<file path="src/rtl/qpsk_frame_sync_pkg.sv">
// Shared types and helpers for the QPSK frame synchroniser: FSM states,
// symbol de-rotation and frame geometry constants.
package qpsk_frame_sync_pkg;

    typedef enum logic [1:0] {
        ST_SEARCH  = 2'd0,
        ST_PAYLOAD = 2'd1,
        ST_CHECK   = 2'd2
    } state_t;

    localparam int UW_SYMS       = 8;
    localparam int SYMS_PER_BYTE = 4;
    localparam int UW_CNT_W      = $clog2(UW_SYMS);

    // sym = {i, q}; k selects which of the four carrier-phase rotations to undo.
    function automatic logic [1:0] derotate(input logic [1:0] sym, input logic [1:0] k);
        logic [1:0] r;
        case (k)
            2'd0:    r = sym;
            2'd1:    r = {sym[0], ~sym[1]};
            2'd2:    r = ~sym;
            default: r = {~sym[0], sym[1]};
        endcase
        return r;
    endfunction

endpackage

</file>
<file path="src/rtl/qpsk_frame_sync_uw_correlator.sv">
// Hamming distance between the 8-symbol window and the unique word under
// each of the four de-rotations.
module qpsk_frame_sync_uw_correlator
    import qpsk_frame_sync_pkg::*;
#(
    parameter logic [15:0] UW = 16'hEB90
) (
    input  logic [15:0]     i_sr,
    output logic [3:0][4:0] o_dist
);

    logic [1:0] w_sym;

    always_comb begin
        w_sym  = 2'b00;
        o_dist = '0;
        for (int k = 0; k < 4; k++) begin
            for (int s = 0; s < UW_SYMS; s++) begin
                w_sym     = derotate(i_sr[2*s +: 2], 2'(k)) ^ UW[2*s +: 2];
                o_dist[k] = o_dist[k] + 5'(w_sym[1]) + 5'(w_sym[0]);
            end
        end
    end

endmodule

</file>
<file path="src/rtl/qpsk_frame_sync.sv">
// Unique-word hunt under all carrier rotations, payload de-rotation and byte
// packing, with flywheeling across missed unique words.
module qpsk_frame_sync
    import qpsk_frame_sync_pkg::*;
#(
    parameter logic [15:0] UW          = 16'hEB90,
    parameter int          UW_TOL      = 1,
    parameter int          FRAME_BYTES = 32,
    parameter int          MISS_MAX    = 3
) (
    input  logic       clk,
    input  logic       rst,
    input  logic       sync_out_I,
    input  logic       sync_out_Q,
    input  logic       sync_flag,
    output logic [7:0] data_out,
    output logic       data_valid,
    output logic       frame_start,
    output logic       locked,
    output logic [1:0] phase_rot,
    output logic [1:0] o_dbg_state,
    output logic [2:0] o_dbg_miss_cnt
);

    state_t                r_state;
    logic                  r_eval;
    logic [15:0]           r_sr;
    logic [7:0]            r_byte;
    logic [1:0]            r_sym_cnt;
    logic [7:0]            r_byte_cnt;
    logic [UW_CNT_W-1:0]   r_uw_cnt;
    logic [2:0]            r_miss_cnt;

    logic [3:0][4:0]       w_dist;
    logic                  w_any_hit;
    logic [1:0]            w_hit_k;
    logic                  w_check_hit;
    logic                  w_miss_final;

    qpsk_frame_sync_uw_correlator #(.UW(UW)) u_corr (
        .i_sr   (r_sr),
        .o_dist (w_dist)
    );

    // Descending scan so the lowest matching rotation wins a tie.
    always_comb begin
        w_hit_k   = 2'd0;
        w_any_hit = 1'b0;
        for (int k = 3; k >= 0; k--) begin
            if (w_dist[k] <= 5'(UW_TOL)) begin
                w_hit_k   = 2'(k);
                w_any_hit = 1'b1;
            end
        end
    end

    assign w_check_hit    = (w_dist[phase_rot] <= 5'(UW_TOL));
    assign w_miss_final   = (({1'b0, r_miss_cnt} + 4'd1) >= 4'(MISS_MAX));
    assign o_dbg_state    = r_state;
    assign o_dbg_miss_cnt = r_miss_cnt;

    always_ff @(posedge clk or posedge rst) begin
        if (rst) begin
            r_state     <= ST_SEARCH;
            r_eval      <= 1'b0;
            r_sr        <= '0;
            r_byte      <= '0;
            r_sym_cnt   <= '0;
            r_byte_cnt  <= '0;
            r_uw_cnt    <= '0;
            r_miss_cnt  <= '0;
            data_out    <= '0;
            data_valid  <= 1'b0;
            frame_start <= 1'b0;
            locked      <= 1'b0;
            phase_rot   <= '0;
        end else begin
            r_eval      <= sync_flag;
            data_valid  <= 1'b0;
            frame_start <= 1'b0;

            // Raw symbols always enter the window; only payload is de-rotated.
            if (sync_flag) begin
                r_sr <= {r_sr[13:0], sync_out_I, sync_out_Q};
                if (r_state == ST_PAYLOAD) begin
                    r_byte    <= {r_byte[5:0], derotate({sync_out_I, sync_out_Q}, phase_rot)};
                    r_sym_cnt <= (r_sym_cnt == 2'(SYMS_PER_BYTE-1)) ? 2'd0 : r_sym_cnt + 2'd1;
                end
                if (r_state == ST_CHECK) begin
                    r_uw_cnt <= r_uw_cnt + 1'b1;
                end
            end

            if (r_eval) begin
                case (r_state)
                    ST_SEARCH: begin
                        if (w_any_hit) begin
                            phase_rot   <= w_hit_k;
                            locked      <= 1'b1;
                            frame_start <= 1'b1;
                            r_byte_cnt  <= '0;
                            r_sym_cnt   <= '0;
                            r_state     <= ST_PAYLOAD;
                        end
                    end
                    ST_PAYLOAD: begin
                        // A wrapped symbol counter on eval means a byte just completed.
                        if (r_sym_cnt == 2'd0) begin
                            data_out   <= r_byte;
                            data_valid <= 1'b1;
                            if (r_byte_cnt == 8'(FRAME_BYTES-1)) begin
                                r_byte_cnt <= '0;
                                r_uw_cnt   <= '0;
                                r_state    <= ST_CHECK;
                            end else begin
                                r_byte_cnt <= r_byte_cnt + 8'd1;
                            end
                        end
                    end
                    ST_CHECK: begin
                        if (r_uw_cnt == '0) begin
                            r_byte_cnt <= '0;
                            r_sym_cnt  <= '0;
                            if (w_check_hit) begin
                                r_miss_cnt  <= '0;
                                frame_start <= 1'b1;
                                r_state     <= ST_PAYLOAD;
                            end else if (!w_miss_final) begin
                                r_miss_cnt <= r_miss_cnt + 3'd1;
                                r_state    <= ST_PAYLOAD;
                            end else begin
                                r_miss_cnt <= '0;
                                locked     <= 1'b0;
                                r_state    <= ST_SEARCH;
                            end
                        end
                    end
                    default: r_state <= ST_SEARCH;
                endcase
            end
        end
    end

endmodule

</file>
<file path="config.mk">
export PLATFORM = ihp-sg13g2
export DESIGN_NAME = qpsk_frame_sync
export DESIGN_NICKNAME = d
export VERILOG_FILES = /design/src/rtl/qpsk_frame_sync_pkg.sv /design/src/rtl/qpsk_frame_sync_uw_correlator.sv /design/src/rtl/qpsk_frame_sync.sv
export SDC_FILE = /design/constraint.sdc
export NUM_CORES = 1
export LEC_CHECK = 0
export BUFFER_PORTS_ARGS = -buffer_cell sg13g2_buf_1
export CAP_MARGIN = 5
export CORE_MARGIN = 30
export CORE_UTILIZATION = 56
export DETAILED_ROUTE_END_ITERATION = 8
export GPL_TIMING_DRIVEN = 0
export PLACE_DENSITY_LB_ADDON = 0.1
export SYNTH_ARGS = -nofsm -noshare
export SYNTH_HDL_FRONTEND = slang
export SYNTH_SLANG_ARGS = --single-unit
</file>
<file path="constraint.sdc">
create_clock -name clk -period 2.3 [get_ports clk]
set_input_delay 0.46 -clock clk [delete_from_list [all_inputs] [get_ports clk]]
set_output_delay 0.46 -clock clk [all_outputs]
set_load 0.01 [all_outputs]
</file>
Word-level counts from Yosys, hierarchy flattened:

Index checks and enable logic that the tools add are counted.

* add/subtract/negate cells: 65
* multiply operators: 0
* div/mod/pow operators: 0
* magnitude comparators: 7
* eq/ne operators: 12
* shift-type cells: 0
* mux-type cells: 51
* bitwise operators: 37
* reductions and logical operators: 13

Operators by type and width (count)
* adder 5 x 1 -> 5 bit: 56
* 2-to-1 mux 8 bit: 4
* inverter 2 bit: 15
* 2-to-1 mux 2 bit: 14
* less-or-equal comparator 5 x 1 -> 1 bit, second input constant: 5
* 2-to-1 mux 3 bit: 8
* one-hot mux 8 bit (3 select lines): 1
* inverter 1 bit: 22
* 2-to-1 mux 1 bit: 17
* one-hot mux 2 bit (3 select lines): 2
* binary-select mux 5 bit (select 2 bit): 1
* AND reduction 5 bit: 2
* AND reduction 3 bit: 3
* adder 1 x 1 -> 2 bit: 4
* adder 8 x 1 -> 8 bit, second input constant: 1
* == test 8 x 5 -> 1 bit, second input constant: 1
* adder 3 x 1 -> 3 bit, second input constant: 2
* == test 2 bit, second input constant: 3
* logical NOT 2 bit: 3
* inequality test 2 x 1 -> 1 bit, second input constant: 3
* inequality test 2 bit, second input constant: 3
* AND reduction 6 bit: 1
* 2-to-1 mux 5 bit: 1
* adder 3 x 1 -> 4 bit, second input constant: 1
* 10 further kinds: 12

* register bits: 56
* bits in latches: 0
* bits in writable memories: 0
* bits in read-only memories: 0
* bits of input ports: 5
* logic and storage cells: 198
* memories kept: 0

Longest topological paths before layout:

* depth in word-level cells: 24
* gate-level depth with buffers: 15
* depth with buffers taken out: 12

Modules after synthesis:

From an unflattened synthesis, not the netlist that was laid out.

* cells, all modules: 594
* area total of the unflattened synthesis: 8556.3 um^2

Modules (own cells, without submodules)
* qpsk_frame_sync: instances 1, cells an instance 217, area an instance 4545.1 um^2
* qpsk_frame_sync_uw_correlator: instances 1, cells an instance 377, area an instance 4011.2 um^2

Worst setup path after synthesis:

OpenSTA, ideal clock, no wires.

* path kind: reg2reg
* start point: register r_sr[9]
* end point: register r_miss_cnt[0], in the netlist o_dbg_miss_cnt[0]
* setup time: 0.123 ns
* data arrival time: 2.123 ns
* data required time: 2.177 ns
* slack: 0.054 ns
* cell stages (with the launch flop): 14
* path buffers: 1
* cells stage by stage: dfrbpq_1 buf_16 xnor2_1 xnor2_1 xnor2_1 or2_1 mux2_1 a22oi_1 nor2b_2 mux2_1 a221oi_1 mux4_1 nor3_2 mux2_1

* longest elaborated chain between the ends: 14
* elaborated cells on any way between the ends: 39
* classes of those cells: add/sub (30); order compare (1); mux (3); bitwise (5)

RTL lines
* start: declaration: RTL line qpsk_frame_sync.sv:27 `logic [15:0] r_sr;`
* start signal: assignment: RTL line qpsk_frame_sync.sv:84 `r_sr <= {r_sr[13:0], sync_out_I, sync_out_Q};`
* inverter 2 bit: RTL line qpsk_frame_sync_pkg.sv:21 `2'd2: r = ~sym;`
* inverter 2 bit (no line)
* adder 5 x 1 -> 5 bit (8 in series): RTL line qpsk_frame_sync_uw_correlator.sv:20 `o_dist[k] = o_dist[k] + 5'(w_sym[1]) + 5'(w_sym[0]);`
* binary-select mux 5 bit (select 2 bit) (*): RTL line qpsk_frame_sync.sv:57 `assign w_check_hit = (w_dist[phase_rot] <= 5'(UW_TOL));`
* 2-to-1 mux 5 bit (not written as such) (*): RTL line qpsk_frame_sync.sv:57
* less-or-equal comparator 5 x 1 -> 1 bit (*): RTL line qpsk_frame_sync.sv:57
* 2-to-1 mux 3 bit (*): RTL line qpsk_frame_sync.sv:124 `if (w_check_hit) begin`
* end signal: assignment: RTL line qpsk_frame_sync.sv:129 `r_miss_cnt <= r_miss_cnt + 3'd1;`
* end: declaration: RTL line qpsk_frame_sync.sv:32 `logic [2:0] r_miss_cnt;`

Mark *: on every way between the ends. The rest lies on a longest branch, timed or not. The select of a mux whose other input is x is not followed.
A chain may end at the register's enable or synchronous reset.

Worst setup path after layout:

* start point: register r_sr[0]
* end point: register r_miss_cnt[0], in the netlist o_dbg_miss_cnt[0]

* longest elaborated chain between the ends: 20
* elaborated cells on any way between the ends: 66
* classes of those cells: add/sub (60); order compare (1); mux (3); bitwise (2)

RTL lines (RTL line)
* inverter 2 bit / inverter 1 bit (equally long branches): qpsk_frame_sync_pkg.sv:21, qpsk_frame_sync_pkg.sv:22
* adder 1 x 1 -> 2 bit: qpsk_frame_sync_uw_correlator.sv:20
* adder 5 x 1 -> 5 bit (14 in series): qpsk_frame_sync_uw_correlator.sv:20
* binary-select mux 5 bit (select 2 bit) (*): qpsk_frame_sync.sv:57
* 2-to-1 mux 5 bit (not written as such) (*): qpsk_frame_sync.sv:57
* less-or-equal comparator 5 x 1 -> 1 bit (*): qpsk_frame_sync.sv:57
* 2-to-1 mux 3 bit (*): qpsk_frame_sync.sv:124

Marks and branches as above.

==> results.md <==
- After legalization and detailed placement, the total HPWL measured between 10,000 and 15,000 um.
- Dividing the final minimum period by the clock period gives 108%.
- The cell with the most instances after synthesis is o21ai_1.
- The number of global-route vias before repair is ~3.7k.
- The worst supply voltage drop on vdd is roughly 9.4 mV.
- In this run the count of I/O pins placed on the die edge is 23.
- For this run, the number of Yosys warnings is 1.
- Combinational logic burns between 50% and 60% of the power.
- At the end of the flow, the number of nets in the layout was 620.
- Wires add up to 15,300 um.
- The chip height is 175 um.
- TritonCTS built the clock tree.
- The critical path goes through xor2_1 -> buf_8 -> xnor2_1 -> buf_1 -> xor2_1 -> nor4_2 -> buf_2 -> nor4_2 -> a22oi_1 -> buf_1 -> a21oi_1 -> nand3_1 -> a221oi_1 -> mux4_1 -> nor3_2 -> mux2_1.
- For this design, the sink count on the clock tree is 55.
- The later pin in the worst-skew pair is clocked with a latency of around 0.24 ns.
- The count of cells along the worst hold path is 2.
- On the critical path, the stage with the largest delay is an instance of mux4_1.
- The final worst clock skew is around 0.008 ns.
- Once the floorplan was initialized, standard cells occupied between 50 and 60% of the core.
- The commonest cells after synthesis are 56 x o21ai_1, 55 x dfrbpq_1, 52 x nand2_1.
- For this design the ratio of total power to cell area is about 580 mW/mm^2.
- The largest net degree at the start of global routing is 9.
- The leakage power total is 326 nW.
- After synthesis, the largest area contributor takes up 36.7% of total cell area.
- The classification of the worst-slack hold path is reg2reg.
- The setup TNS after final layout is -2.04 ns.
- In this run the most critical hold path is launched from r_byte[0].
- The power share of the sequential group is between 30% and 40%.
- The worst-path maximum fanout is 5.
- The buffer levels on the longest clock path is 2.
- The die is between 150 and 200 um wide.
- Net switching is between 30% and 40% of the power.
- The final count of hold timing violations is 0.
- The number of H-tree levels is 3.
- The max-fanout violation count is 0.
- The routed length on Metal4 is 1070 um.
- The synthesized netlist occupies a cell area of between 0.007 and 0.008 mm^2.
- Summing over every cut layer, the via total after detailed routing is just under 4k.
- The primary flip-flop cell chosen by synthesis mapping is dfrbpq_1.
- The power spent charging and discharging nets is approximately 1.8 mW.
- The worst setup path is launched from a flop.
- The maximum clock frequency is roughly 400 MHz.
- Global routing used 6.59% of the available tracks across all layers.
- Cell internal power was estimated by the tool at slightly above 3 mW.
- The critical register-to-register path endpoint is o_dbg_miss_cnt[0].
- The weighted congestion at the end of routability-driven global placement is between 0.4 and 0.5.
- The final critical-path required period is between 2 and 2.5 ns.
- Max-cap violations in this run came to 0.
- In the post-synthesis netlist, the biggest area contributors are dfrbpq_1 37%, xnor2_1 9.9%, mux2_1 8.2%.
- The number of routed nets with antenna violations is 0.
- When the netlist entered floorplanning its net count stood at 503.
- The floorplan step defined a core boundary enclosing between 0.01 and 0.015 mm^2.
- The number of antenna diodes in the final layout is 0.
- The register bit total from synthesis is 55.
- The worst hold path terminates at r_byte[0].
- The classification of the worst setup path is reg2reg.
- The register area share after synthesis is between 30% and 40%.
- The number of non-filler instances in the completed layout is around 610.
- The initial antenna violation count is 0.
- Setup slack on the critical path of the routed design comes to -0.176 ns.
- Summed over all nets, wire length on Metal3 after detailed routing comes to approximately 6200 um.
- The number of DRC violations after detailed-routing iteration 0 is between 200 and 300.
- In the routed layout, each cell is associated on average with a via count of between 6 and 7.
- For this run, the slowest stage of the critical path takes ~0.31 ns.
- Compared with the post-synthesis result, the final layout area differs by 15.1%.
- TritonCTS created 9 clock buffers.
- Setup repair after global routing could not meet its margin everywhere.
- In this run the tool buffered the top-level ports with 21 buffer cells.
- The flow ran to the end, but the final reports show violations.
- In the final layout, the share of cells above drive strength 1 is under 10%.
- The number of hold buffers added after CTS is 0.
- The critical path data required time is around 2.4 ns.
- The worst pin sits at a relative slew slack of just under 90%.
- The transition at the pin with the smallest max-transition slack is roughly 0.28 ns.
- The total count of max-transition violations in the final report is 0.
- Dividing the detail-routed wire length by the instance count gives 24.9 um.
- Tap insertion was completed with 0 tapcells.
- After detailed routing, the number of remaining DRC violations is 0.
- Clock tree synthesis selected as its root buffer the cell buf_4.
- The first TritonRoute pass finished after 4 iterations.
- Data on the critical path arrives at its endpoint at between 2 and 3 ns.
- After detailed placement, the design holds a cell count of 550.
- The kind of end point of the critical path is a flop.
- The share of the core filled with cells is about 65%.
- The clock transition time at the flip-flop clock pins of the worst setup and hold paths is ~0.050 ns.
- The worst register-to-register path begins at r_sr[0].
- The wire length on Metal2 is 8000 um.
- The row count is 30.
- The count of unique library cells instantiated by Yosys is 34.
- The reg2reg setup slack is -0.18 ns.
- The count of final setup violators is 15.
- The first global-routing pass estimated 23,900 um of wire.
- Of all cell types, the one taking the most synthesized area is dfrbpq_1.
- The post-synthesis area per instance is between 10 and 15 um^2.
- The final reports fail on negative setup slack.
- Of the total power, the clock network draws 7.0%.
- The die footprint is a little over 0.03 mm^2.
- In the synthesized netlist, the number of instances is 498.
- The overflow left after global routing is 0.
- The worst register-to-register path has a depth of 16.
==> state kept, by name, indices dropped and copies added (netlist names) <==
register and flops:
r_byte_cnt 8, phase_rot 2, r_sr 16, frame_start 1
r_eval 1, o_dbg_state 2, r_byte 8, data_valid 1
r_uw_cnt 3, o_dbg_miss_cnt 2, data_out 8, locked 1
r_sym_cnt 2
==> power groups by stage <==
stage                     Combinational [mW]  Sequential [mW]  Clock (mW)
after detailed placement                2.32             1.80           0
after global placement                  2.20             1.80           0
after global routing                    3.04             1.81       0.394
after CTS                               2.56             1.79       0.360
after floorplan                         1.81             1.80           0
final                                   2.77             1.78       0.344
==> worst max-delay path, delay by kind of cell, from the launching register on <==
family / cells / cell delay (ns)
flip-flops: 1 / 0.20
AO/OA/AOI/OAI: 3 / 0.51
AND/OR/NAND/NOR: 4 / 0.35
multiplexers: 2 / 0.43
buffers and inverters: 4 / 0.44
XOR/XNOR: 3 / 0.43
==> metrics by stage <==
step	power, mW	area, um^2	hold WS [ns]	setup slack [ns]
after floorplan	3.61	7350	0.272	0.0540
after global placement	4.00	7500	0.287	-0.371
after detailed placement	4.13	7720	0.286	-0.426
after CTS	4.71	8260	0.300	-0.117
after global routing	5.24	8460	0.306	-0.374
final	4.90	8460	0.300	-0.176
==> worst max path at each step <==
stage	from	end	slack, ns
after floorplan	r_sr[9]	o_dbg_miss_cnt[0]	0.05
after global placement	r_sr[9]	o_dbg_miss_cnt[0]	-0.37
after detailed placement	r_sr[5]	o_dbg_miss_cnt[1]	-0.43
after CTS	r_sr[1]	o_dbg_miss_cnt[0]	-0.12
after global routing	r_sr[8]	phase_rot[1]	-0.37
final	r_sr[0]	o_dbg_miss_cnt[0]	-0.18
==> per-layer routing <==
| metal | up-vias | global-route usage (%) | share of wire, % |
|---|---|---|---|
| Metal3 | 172 | 9.64 | 41 |
| Metal2 | 1792 | 17.3 | 52 |
| Metal1 | 1986 | - | - |
| Metal4 | 7 | 0.333 | 7.0 |
| Metal5 | - | 0 | 0.20 |
==> timing repair <==
| item | 4_1_cts | 5_1_grt |
|---|---|---|
| gates resized for setup | 26 | 14 |
| setup endpoints to repair | 18 | 18 |
| pin swaps | 23 | 30 |
| setup buffers | 35 | 22 |
==> kinds of logic after synthesis <==
family          Yosys count  share of synthesized area, %
simple gates            183                          22.0
compound gates          108                          14.8
xor+xnor                 61                          12.1
buf+inv                  56                          5.68
flops                    55                          36.7
mux                      34                          8.67
other cells               1                        0.0988
==> layout by cell type (no fill, tap or decap), types with 6 or more instances in the layout <==
cell / synthesis / routed
nor3_1: 11 / 9
buf_4: 0 / 13
nor2_1: 30 / 27
a21oi_2: 1 / 6
nand3_1: 19 / 19
buf_2: 6 / 20
buf_1: 28 / 114
o21ai_1: 56 / 56
a21o_1: 19 / 19
mux2_1: 33 / 32
a21oi_1: 22 / 17
or2_1: 19 / 19
inv_1: 21 / 22
xor2_1: 11 / 11
nand4_1: 7 / 7
nand2b_1: 7 / 7
dfrbpq_1: 55 / 51
and2_1: 8 / 8
nand2_1: 52 / 52
xnor2_1: 50 / 50
nor4_1: 12 / 7
==> cell type report <==
class	instances	area, um^2
repair buffers	106	838
clock inverters	1	5.44
clock buffers	9	131
inverters	21	114
tie cells	1	7.26
flip-flops and latches	55	2700
fillers	660	4500
multi-input cells	386	4340
plain buffers	35	321
(Power assumes the default switching activity.)
